<file path="src/rtl/pdm_pkg.sv">
// Shared constants and helpers for the PDM transmit path.
package pdm_pkg;

  localparam int unsigned PCMBIT        = 16;
  localparam int unsigned PDM_SCLK_HZ   = 2_000_000;
  localparam int unsigned OSR_DEFAULT   = 125;
  localparam int unsigned DEPTH_DEFAULT = 16;

  // Signed two's complement to offset binary (flip the sign bit).
  function automatic logic [PCMBIT-1:0] to_offset_bin(input logic [PCMBIT-1:0] s);
    return {~s[PCMBIT-1], s[PCMBIT-2:0]};
  endfunction

endpackage

</file>
<file path="src/rtl/pdm_tx_fifo.sv">
// DEPTH x PCMBIT synchronous sample FIFO with registered full/empty and sticky overflow.
module pdm_tx_fifo
  import pdm_pkg::*;
#(
  parameter int unsigned DEPTH = DEPTH_DEFAULT
) (
  input  logic              clk,
  input  logic              reset,
  input  logic              wr,
  input  logic [PCMBIT-1:0] wdata,
  input  logic              rd,
  output logic [PCMBIT-1:0] rdata,
  output logic              full,
  output logic              empty,
  output logic              overflow
);

  localparam int unsigned AW = $clog2(DEPTH);

  logic [PCMBIT-1:0] mem [DEPTH];
  logic [AW-1:0]     wr_ptr;
  logic [AW-1:0]     rd_ptr;
  logic [AW:0]       count;
  logic [AW:0]       count_next_c;
  logic              wr_en_c;
  logic              rd_en_c;

  assign wr_en_c = wr & ~full;
  assign rd_en_c = rd & ~empty;
  assign rdata   = mem[rd_ptr];

  // Occupancy after this clock's accepted write and/or read.
  always_comb begin
    count_next_c = count;
    case ({wr_en_c, rd_en_c})
      2'b10:   count_next_c = count + (AW+1)'(1);
      2'b01:   count_next_c = count - (AW+1)'(1);
      default: count_next_c = count;
    endcase
  end

  // Storage array; contents are meaningless until written, so no reset.
  always_ff @(posedge clk) begin
    if (wr_en_c) mem[wr_ptr] <= wdata;
  end

  // Pointers, occupancy and status flags.
  always_ff @(posedge clk or posedge reset) begin
    if (reset) begin
      wr_ptr   <= '0;
      rd_ptr   <= '0;
      count    <= '0;
      full     <= 1'b0;
      empty    <= 1'b1;
      overflow <= 1'b0;
    end else begin
      if (wr_en_c) wr_ptr <= wr_ptr + AW'(1);
      if (rd_en_c) rd_ptr <= rd_ptr + AW'(1);
      count    <= count_next_c;
      full     <= (count_next_c == (AW+1)'(DEPTH));
      empty    <= (count_next_c == '0);
      overflow <= overflow | (wr & full);
    end
  end

endmodule

</file>
<file path="src/rtl/pdm_mic_tx.sv">
// PCM-to-PDM transmitter: sample FIFO feeding a first-order sigma-delta modulator clocked by sclk ticks.
module pdm_mic_tx
  import pdm_pkg::*;
#(
  parameter int unsigned OSR   = OSR_DEFAULT,
  parameter int unsigned DEPTH = DEPTH_DEFAULT
) (
  input  logic              clk,
  input  logic              reset,
  input  logic              sclk,
  input  logic              en,
  input  logic [PCMBIT-1:0] pcm_i,
  input  logic              wr,
  output logic              full,
  output logic              empty,
  output logic              dat_o,
  output logic              underrun,
  output logic              overflow
);

  localparam int unsigned OW = $clog2(OSR);

  logic              sclk_d;
  logic [OW-1:0]     osr_cnt;
  logic [PCMBIT-1:0] cur;
  logic [PCMBIT-1:0] acc;
  logic [PCMBIT-1:0] fifo_rdata;
  logic              tick_c;
  logic              fetch_c;
  logic              rd_c;
  logic [PCMBIT-1:0] cur_src_c;
  logic [PCMBIT-1:0] u_c;
  logic [PCMBIT:0]   sum_c;

  pdm_tx_fifo #(
    .DEPTH (DEPTH)
  ) u_fifo (
    .clk      (clk),
    .reset    (reset),
    .wr       (wr),
    .wdata    (pcm_i),
    .rd       (rd_c),
    .rdata    (fifo_rdata),
    .full     (full),
    .empty    (empty),
    .overflow (overflow)
  );

  // Tick and fetch decode; a freshly fetched sample bypasses cur into the modulator.
  assign tick_c    = sclk & ~sclk_d;
  assign fetch_c   = tick_c & en & (osr_cnt == '0);
  assign rd_c      = fetch_c & ~empty;
  assign cur_src_c = rd_c ? fifo_rdata : cur;
  assign u_c       = to_offset_bin(cur_src_c);
  assign sum_c     = {1'b0, acc} + {1'b0, u_c};

  // sclk edge detect, frame counter, sample hold and accumulator.
  always_ff @(posedge clk or posedge reset) begin
    if (reset) begin
      sclk_d   <= 1'b0;
      osr_cnt  <= '0;
      cur      <= '0;
      acc      <= '0;
      dat_o    <= 1'b0;
      underrun <= 1'b0;
    end else begin
      sclk_d   <= sclk;
      underrun <= fetch_c & empty;
      if (!en) begin
        osr_cnt <= '0;
        cur     <= '0;
        acc     <= '0;
        dat_o   <= 1'b0;
      end else if (tick_c) begin
        cur     <= cur_src_c;
        acc     <= sum_c[PCMBIT-1:0];
        dat_o   <= sum_c[PCMBIT];
        osr_cnt <= (osr_cnt == OW'(OSR - 1)) ? '0 : osr_cnt + OW'(1);
      end
    end
  end

endmodule

</file>
<file path="config.mk">
export PLATFORM = ihp-sg13g2
export DESIGN_NAME = pdm_mic_tx
export DESIGN_NICKNAME = d
export VERILOG_FILES = /design/src/rtl/pdm_pkg.sv /design/src/rtl/pdm_tx_fifo.sv /design/src/rtl/pdm_mic_tx.sv
export SDC_FILE = /design/constraint.sdc
export NUM_CORES = 1
export LEC_CHECK = 0
export BUFFER_PORTS_ARGS = -buffer_cell sg13g2_buf_2
export CAP_MARGIN = 20
export CORE_ASPECT_RATIO = 1.4
export CORE_MARGIN = 30
export CORE_UTILIZATION = 50
export CTS_BUF_LIST = sg13g2_buf_16
export CTS_CLUSTER_DIAMETER = 120
export CTS_CLUSTER_SIZE = 6
export DETAILED_ROUTE_END_ITERATION = 16
export PLACE_DENSITY_LB_ADDON = 0.08
export SYNTH_ARGS = -nofsm -noshare
export SYNTH_HDL_FRONTEND = slang
export SYNTH_SLANG_ARGS = --single-unit
</file>
<file path="constraint.sdc">
create_clock -name clk -period 6.6 [get_ports clk]
set_clock_uncertainty 0.1 [all_clocks]
set_input_delay 0.33 -clock clk [delete_from_list [all_inputs] [get_ports clk]]
set_output_delay 0.33 -clock clk [all_outputs]
set_load 0.05 [all_outputs]
</file>
==> results of run 1 <==
cells in the final DEF, fill, tap and decap left out, drive strengths merged, types with 9 or more instances in the layout:
master  netlist  routed
buf         119     203
dfrbpq      314     314
a21oi        28      28
nand3        11      11
mux2        282     282
mux4         75      75
and2         26      26
inv          24      25
tiehi         1     256
nor2         68      68
nand4        13      13
a21o          9       9
o21ai        28      28
xnor2        26      26
xor2         11      11
nor3         14      14
or2          11      11
nand2        28      28
synth_stat cells, drive strengths merged (2+ instances only):
master and n:
nand4 13, o21ai 28, nor3 14, a221oi 2, a21oi 28, and4 7
or3 8, nor4 7, inv 24, mux2 282, mux4 75, a22oi 5
nand3b 5, nand2b 6, and3 7, and2 26, or2 11, nor2b 8
xnor2 26, nor2 68, xor2 11, or4 2, nand3 11, dfrbpq 314
a21o 9, nand2 28, buf 119
flip-flops by register name (all words and copies together), names as in the netlist:
signal / cells
sclk_d: 1
underrun: 1
u_fifo.count: 5
osr_cnt: 7
u_fifo.full: 1
dat_o: 1
u_fifo.wr_ptr: 4
u_fifo.overflow: 1
u_fifo.mem: 256
u_fifo.empty: 1
u_fifo.rd_ptr: 4
cur: 16
acc: 16
worst paths after layout:
| check | startpoint | slack (ns) | depth (start not counted) | to |
|---|---|---|---|---|
| min | sclk | 0.06 | 1 | sclk_d$_DFF_PP0_ |
| max in group asynchronous | reset | 5.39 | 5 | acc[8]$_DFFE_PP0P_ |
| max reg2reg | u_fifo.rd_ptr[1]$_DFFE_PP0P_ | 3.10 | 16 | acc[11]$_DFFE_PP0P_ |
| max | u_fifo.rd_ptr[1]$_DFFE_PP0P_ | 3.10 | 16 | acc[11]$_DFFE_PP0P_ |
| min reg2reg | u_fifo.overflow$_DFF_PP0_ | 0.18 | 1 | u_fifo.overflow$_DFF_PP0_ |
| min in group asynchronous | reset | 0.24 | 2 | underrun$_DFF_PP0_ |
stage by stage:
step	cell area (µm²)	hold slack (ns)	util	power [mW]
global route	32640	0.01674	0.5937	8.170
detailed placement	29680	0.1783	0.5399	5.845
global placement	29680	0.1719	0.5399	5.823
CTS	32640	0.01766	0.5937	7.911
finish	32640	0.05503	0.5937	7.868
floorplan	29760	0.1760	-	5.408
layer usage:
metal   up-vias  routed length, µm  GRT usage
Metal1     4845                  -          -
Metal2     4297              27660     0.1874
Metal3      123              21710     0.1170
Metal4        2                650          0
Metal5        -                 12          0
cell type report:
class                      instances  area [µm²]  share of cell area
timing repair buffer             138        1047             0.03208
sequential                       314       15380              0.4713
inverter                          24       132.5            0.004058
multi-input combinational        687       11260              0.3449
clock inverter                     1       10.89           0.0003336
tie                              256        1858             0.05693
clock buffer                      65        2948             0.09034
cell families (layout without fill, tap and decap cells):
| kind of cell | Yosys count | after routing |
|---|---|---|
| other | 1 | 256 |
| AO/OA/AOI/OAI | 72 | 72 |
| flip-flops | 314 | 314 |
| AND/OR/NAND/NOR | 221 | 221 |
| buffers and inverters | 143 | 228 |
| XOR/XNOR | 37 | 37 |
| multiplexers | 357 | 357 |
power groups by stage:
stage | clock network [mW] | logic [mW] | registers [mW]
after floorplan | 0 | 1.51 | 3.90
after global placement | 0 | 1.80 | 4.02
after detailed placement | 0 | 1.81 | 4.03
after CTS | 2.07 | 1.83 | 4.01
after global routing | 2.14 | 1.95 | 4.07
final | 2.05 | 1.81 | 4.01
==> results.toml, run 1 <==
[floorplanning]
die_area_mm2 = 0.08816
rows = 73
n_tap_cell = 0
ios = 26
initial_core_util = 0.5077
core_mm2 = 0.05497
die_y_um = 339.5
die_w_um = 259.7

[setup_path]
crit_family = "multiplexers"
cp_slowest_cell = "buf_1"
crit_fanout = 8
worst-setup-path-type = "register to register"
worstPathCellList = "buf_1, buf_1, buf_1, mux4_1, mux2_1, mux2_1, mux2_1, buf_1, nand2_1, a21o_1, a22oi_1, o21ai_1, nand3_1, a21oi_1, mux2_1, mux2_1"
required_ns = 6.66
critPathArrivalTime_ns = 3.57
cpMostUsedCell = "mux2_1"
max_stage_delay_ns = 0.34
critPathLaunchType = "register"
path_buf_inv = 4
crit_path_end_kind = "register"

[route]
drt-vias-per-instance = 6.240
num_vias = 9267
drt_iter0_markers = 374
ant_nets = 0
drcViolationCount = 0
detail_route.wirelength_mm = 50.03
wl_per_cell_um = 33.69
drtPass1Iterations = 4

[finish]
nFillCells = 2597
diodes = 0
drive_gt1_frac = 0.06734
nets = 1504
syn2layout_area_growth_pct = 16.95
instances_no_fill = 1485

[grt]
antenna_found_initial = 0
grt_pass1_vias = 10020
grt_max_degree = 9
grt_usage = 0.07430
overflow = 0
grt_pass1_wl_mm = 75.82

[timing]
setup_viol = 0
finalWorstSetupSlack_ns = 3.095
finalCriticalPeriod_ns = 3.505
tns_ns = 0
max_freq_mhz = 285.3
min_period_over_period = 0.5310
maxSlewViolCount = 0
worst_pin_slew_ns = 0.7457
finalHoldViolCount = 0
rsz0062_at_grt = "no"
slew_headroom = 0.7026
drv_fanout = 0

[power_and_ir_drop]
leakagePower_nw = 1643
combPwrFrac = 0.230
internal-power_mw = 6.240
clock_power_share = 0.261
p_per_area_mw_per_mm2 = 241.1
p_sw_mw = 1.626
p_seq_frac = 0.509
vdd_drop_max_uv = 5207
p_sw_frac = 0.2067

[clock_tree]
cts-resized-gates = 0
cts.clk_slew.worst_paths_ns = 0.02
insertion_delay_ns = 0.28
numClockSinks = 314
ctsHtreeMaxLevel = 3
postCtsSetupBuffers = 0
numCtsBuffers = 62
hold_buffers = 0
cts_max_path_buffers = 3
cts-root-buf = "buf_16"
cts_tree = "built"

[yosys]
synth_area_leader_cell = "dfrbpq_1"
avgSynthCellArea_um2 = 24.37
synth_comb_area_leader = "multiplexers"
synth_area_leaders = "dfrbpq_1 55%, mux2_1 18%, mux4_1 10%"
synthSimpleGateAreaFrac = 0.07282
synth_top_area_frac = 0.5512
synth_ff_type = "dfrbpq_1"
synth-xor-area-share = 0.01925
ys_warn_count = 1
syn_area_mm2 = 0.02791
yosysSeqAreaShare = 0.5512
synth_mux_area_frac = 0.2858
synth_compound_area_frac = 0.02548
netlist-cell-type-count = 38
ys_seq_elements = 314
postSynthCellCount = 1145

[outcome]
status = "finished clean"

[placed_design]
dp_hpwl_mm = 37.00
gp_congestion = 0.4724
dp_slack_ns = 3.096
dp_cells = 1419
port_buffers = 25

[min_path]
hold_path_class = "input pin to register"

[flow_run]
cap_violations = 0
Note: power is estimated with default switching activity, not from simulation.
==> inputs of run 2 (changes only) <==
- clock period: 6.6 -> 3.6 ns (I/O delays scaled with it)
==> run 2 against run 1 <==
Net effect: sequential power increased by 84%; non-clock buffer count grew 23; final area is 0.98% higher; wire length increased by 0.66%; total power grew 84%; worst hold slack worse by 0.017 ns; critical path depth shrank 3; clock power grew 84%; core utilization grew 0.58 points.
==> results.toml, run 2 (same netlist as run 1, synthesis figures left out) <==
[finish]
drive_gt1_frac = 0.07560
nets = 1527
top_register = "u_fifo.mem"
syn2layout_area_growth_pct = 18.10
final_cell_mix = "314 x dfrbpq_1, 281 x mux2_1, 256 x tiehi"
nFillCells = 2603
layout_commonest_cell = "dfrbpq_1"
diodes = 0
largest_registers = "u_fifo.mem (256), acc (16), cur (16)"
post-route-util = 0.5996
largest_reg_flops = 256

[clock_tree]
cts_tree = "built"
numCtsBuffers = 62
cts.clk_slew.worst_paths_ns = 0.02
cts-root-buf = "buf_16"
cts_max_path_buffers = 3
ctsHtreeMaxLevel = 3
insertion_delay_ns = 0.28
numClockSinks = 314
cts-resized-gates = 0

[timing]
drv_fanout = 0
whs_ns = 0.03788
slew_headroom = 0.6854
tns_ns = 0
finalWorstSetupSlack_ns = 0.4391
setup_viol = 0
rsz0062_at_grt = "no"
finalCriticalPeriod_ns = 3.161
finalHoldViolCount = 0
worst_pin_slew_ns = 0.7889
max_freq_mhz = 316.4
maxSlewViolCount = 0
min_period_over_period = 0.8780

[power_and_ir_drop]
total_power_mw = 14.51
p_per_area_mw_per_mm2 = 440.3
leakagePower_nw = 1625
vdd_drop_max_uv = 6267

[setup_path]
worst-r2r-setup-slack_ns = 0.60
worst-setup-path-type = "input pin to register"
crit_fanout = 8
r2r_cells = 13
regToRegStartpoint = "u_fifo.rd_ptr[2]$_DFFE_PP0P_"
worstPathCellList = "dlygate4sd3_1, buf_2, nor2b_1, nand4_1, nor2_1, mux2_1, nand2_1, nand3_1, or3_2, a221oi_1, xnor2_1, or3_1, a21oi_1"
path_buf_inv = 2
r2r_end = "acc[7]$_DFFE_PP0P_"
crit_family = "simple AND/OR/NAND/NOR gates"
critPathLaunchType = "input pin"
crit_path_end_kind = "register"
required_ns = 3.65
cp_slowest_cell = "nand4_1"
critPathArrivalTime_ns = 3.21
max_stage_delay_ns = 0.47

[route]
drt-vias-per-instance = 6.141
detail_route.wirelength_mm = 50.36
num_vias = 9261
drcViolationCount = 0
ant_nets = 0
drt_iter0_markers = 381
wl_per_cell_um = 33.40
drtPass1Iterations = 4

[placed_design]
dp_hpwl_mm = 36.61
port_buffers = 25
gp_congestion = 0.4744
dp_slack_ns = 0.5106

[floorplanning]
ios = 26
n_tap_cell = 0
die_y_um = 339.5
core_mm2 = 0.05497
die_area_mm2 = 0.08816
initial_core_util = 0.5077
die_w_um = 259.7
rows = 73

[grt]
antenna_found_initial = 0
grt_pass1_wl_mm = 76.10
overflow = 0
grt_pass1_vias = 10010
grt_max_degree = 9
grt_usage = 0.07485

[min_path]
hold_path_class = "input pin to register"
hold_start = "pcm_i[14]"
hold_depth = 2
holdPathEnd = "u_fifo.mem[11][14]$_DFFE_PP_"

[flow_run]
cap_violations = 0

[outcome]
status = "finished clean"
## run 2: cell count changes in the layout (fill, tap and decap cells not counted), sizes merged
cell / change
dlygate4sd3: +11
buf: +12
## run 2: area by class of cell
type	count	area, µm²	area share
repair buffers	161	1368	0.04151
inverters	24	132.5	0.004019
clock buffers	65	2948	0.08946
clock inverters	1	10.89	0.0003303
tie cells	256	1858	0.05638
flip-flops and latches	314	15380	0.4667
multi-input cells	687	11260	0.3416
## run 2: per-stage QoR
stage,std cells,area (µm²)
6_report,1508,32960
5_1_grt,1508,32960
4_1_cts,1508,32960
3_5_place_dp,1431,29820
3_3_place_gp,1431,29820
2_1_floorplan,1400,29760
## run 2: timing repair
| item | 4_1_cts | 5_1_grt |
|---|---|---|
| hold buffers | 11 | 0 |
| setup buffers | 0 | 0 |
| endpoints found under the hold margin | 20 | 0 |
## run 2: layer usage
metal | wire length [µm] | track usage
Metal2 | 27920 | 0.1887
Metal3 | 21910 | 0.1177
Metal4 | 534 | 0.0003857
Metal5 | 0 | 0
## run 2: power by group
| group | switching [mW] | internal [mW] |
|---|---|---|
| sequential | 0.572 | 6.79 |
| clock | 1.15 | 2.62 |
| combinational | 1.31 | 2.07 |
| total | 3.04 | 11.5 |
## run 2: how the worst max path moves through the flow
stage                                  from                   to  cells past startpoint
6_report                               sclk  acc[14]$_DFFE_PP0P_                     13
2_1_floorplan  u_fifo.rd_ptr[0]$_DFFE_PP0P_  acc[14]$_DFFE_PP0P_                     15
3_3_place_gp   u_fifo.rd_ptr[2]$_DFFE_PP0P_  acc[14]$_DFFE_PP0P_                     13
3_5_place_dp                           sclk  acc[14]$_DFFE_PP0P_                     12
5_1_grt                                sclk  acc[14]$_DFFE_PP0P_                     13
4_1_cts                                sclk  acc[14]$_DFFE_PP0P_                     13
==> inputs of run 3 (changes only) <==
- clock period: 3.6 -> 3.65 ns (I/O delays scaled with it)
==> run 3 against run 2 <==
Net effect: sequential power fell by 1%; critical path type unchanged; via count rose by 2.0%; clock power fell by 2%; sequential cell count did not move; worst hold slack got worse by 0.0028 ns; combinational power fell by 2%; worst setup slack improved by 0.025 ns; die area did not move; critical path depth did not move; first-iteration DRC count rose by 9.2%.
==> results.toml, run 3 (same netlist as run 1, synthesis figures left out) <==
[outcome]
status = "finished clean"

[clock_tree]
numCtsBuffers = 62
cts-resized-gates = 0
ctsHtreeMaxLevel = 3
cts_max_path_buffers = 3
numClockSinks = 314
insertion_delay_ns = 0.28
cts_tree = "built"
cts.clk_slew.worst_paths_ns = 0.02
cts-root-buf = "buf_16"

[grt]
overflow = 0
antenna_found_initial = 0
grt_pass1_wl_mm = 76.95
grt_usage = 0.07591
grt_max_degree = 9
grt_pass1_vias = 10130

[setup_path]
worst-setup-path-type = "input pin to register"
crit_path_end_kind = "register"
crit_fanout = 8
required_ns = 3.70
critPathLaunchType = "input pin"
critPathArrivalTime_ns = 3.24

[finish]
final_design_area_no_fill_mm2 = 0.03290
top_register = "u_fifo.mem"
final_cell_mix = "314 x dfrbpq_1, 281 x mux2_1, 256 x tiehi"
diodes = 0
largest_registers = "u_fifo.mem (256), acc (16), cur (16)"
syn2layout_area_growth_pct = 17.91
nets = 1522
layout_commonest_cell = "dfrbpq_1"
largest_reg_flops = 256
drive_gt1_frac = 0.07718

[power_and_ir_drop]
vdd_drop_max_uv = 7929
leakagePower_nw = 1622
p_per_area_mw_per_mm2 = 433.9

[route]
drcViolationCount = 0
drt_iter0_markers = 416
wl_per_cell_um = 34.03
detail_route.wirelength_mm = 51.14
num_vias = 9442
drtPass1Iterations = 4
drt-vias-per-instance = 6.282
ant_nets = 0

[timing]
setup_viol = 0
maxSlewViolCount = 0
rsz0062_at_grt = "no"
drv_fanout = 0
worst_pin_slew_ns = 0.8022
min_period_over_period = 0.8729
tns_ns = 0
max_freq_mhz = 313.9
slew_headroom = 0.6801
finalCriticalPeriod_ns = 3.186
finalHoldViolCount = 0

[min_path]
hold_path_class = "input pin to register"

[floorplanning]
core_mm2 = 0.05497
die_y_um = 339.5
n_tap_cell = 0
die_w_um = 259.7
initial_core_util = 0.5077
rows = 73
ios = 26
die_area_mm2 = 0.08816

[flow_run]
cap_violations = 0

[placed_design]
port_buffers = 25
dpl_cell_area_mm2 = 0.02978
dp_hpwl_mm = 37.76
gp_congestion = 0.4731
-- run 3: cell count changes in the layout (fill, tap and decap cells not counted), sizes merged --
| cell | change |
|---|---|
| buf | -4 |
| dlygate4sd3 | -1 |
-- run 3: worst max-delay path, cell delays in order --
cell and delay, ns:
dlygate4sd3_1 0.35, buf_2 0.08, nor2b_1 0.29, nand4_1 0.46, nor2_1 0.44, mux2_1 0.30
nand2_1 0.16, nand3_1 0.10, or3_2 0.20, a221oi_1 0.27, a22oi_1 0.14, a221oi_1 0.19
nor2_1 0.07
-- run 3: routing by layer --
metal   track usage  wire length (µm)  vias up
Metal4   0.00004821               882        0
Metal1            -                 -     4895
Metal2       0.1972             28760     4416
Metal3       0.1150             21500      131
Metal5            0                 0        -
-- run 3: metrics by stage --
step / setup slack (ns) / std cells / power (mW) / util / hold slack [ns]
2_1_floorplan: 1.238 / 1400 / 9.778 / - / 0.1147
3_3_place_gp: 0.5487 / 1427 / 10.55 / 0.5418 / 0.1718
3_5_place_dp: 0.5406 / 1427 / 10.60 / 0.5418 / 0.1879
4_1_cts: 0.4794 / 1503 / 14.34 / 0.5986 / 0.001368
5_1_grt: 0.2621 / 1503 / 14.80 / 0.5986 / 0.006852
6_report: 0.4640 / 1503 / 14.28 / 0.5986 / 0.03506
-- run 3: timing repair --
item                                   4_1_cts  5_1_grt
setup buffers                                0        0
endpoints found under the hold margin       16        0
hold buffers                                10        0
-- run 3: final cells by class --
cell class,instances,area [µm²]
clock buffer,65,2948
sequential,314,15380
tie,256,1858
clock inverter,1,10.89
timing repair buffer,156,1314
multi-input combinational,687,11260
inverter,24,132.5
fill,2622,22060
-- run 3: final timing paths --
check                                          start                           to  slack, ns  cells past startpoint
max                                             sclk            dat_o$_DFFE_PP0P_       0.46                     13
min                                        pcm_i[11]  u_fifo.mem[4][11]$_DFFE_PP_       0.04                      2
max reg2reg                         sclk_d$_DFF_PP0_            dat_o$_DFFE_PP0P_       0.66                     11
min reg2reg                u_fifo.overflow$_DFF_PP0_    u_fifo.overflow$_DFF_PP0_       0.19                      1
max in group asynchronous                      reset          cur[12]$_DFFE_PP0P_       2.55                      5
min in group asynchronous                      reset    u_fifo.count[3]$_DFF_PP0_       0.13                      2
-- run 3: where the power goes --
part           internal (mW)  switching [mW]
Combinational           2.02            1.27
Clock                   2.58            1.14
Sequential              6.69           0.563
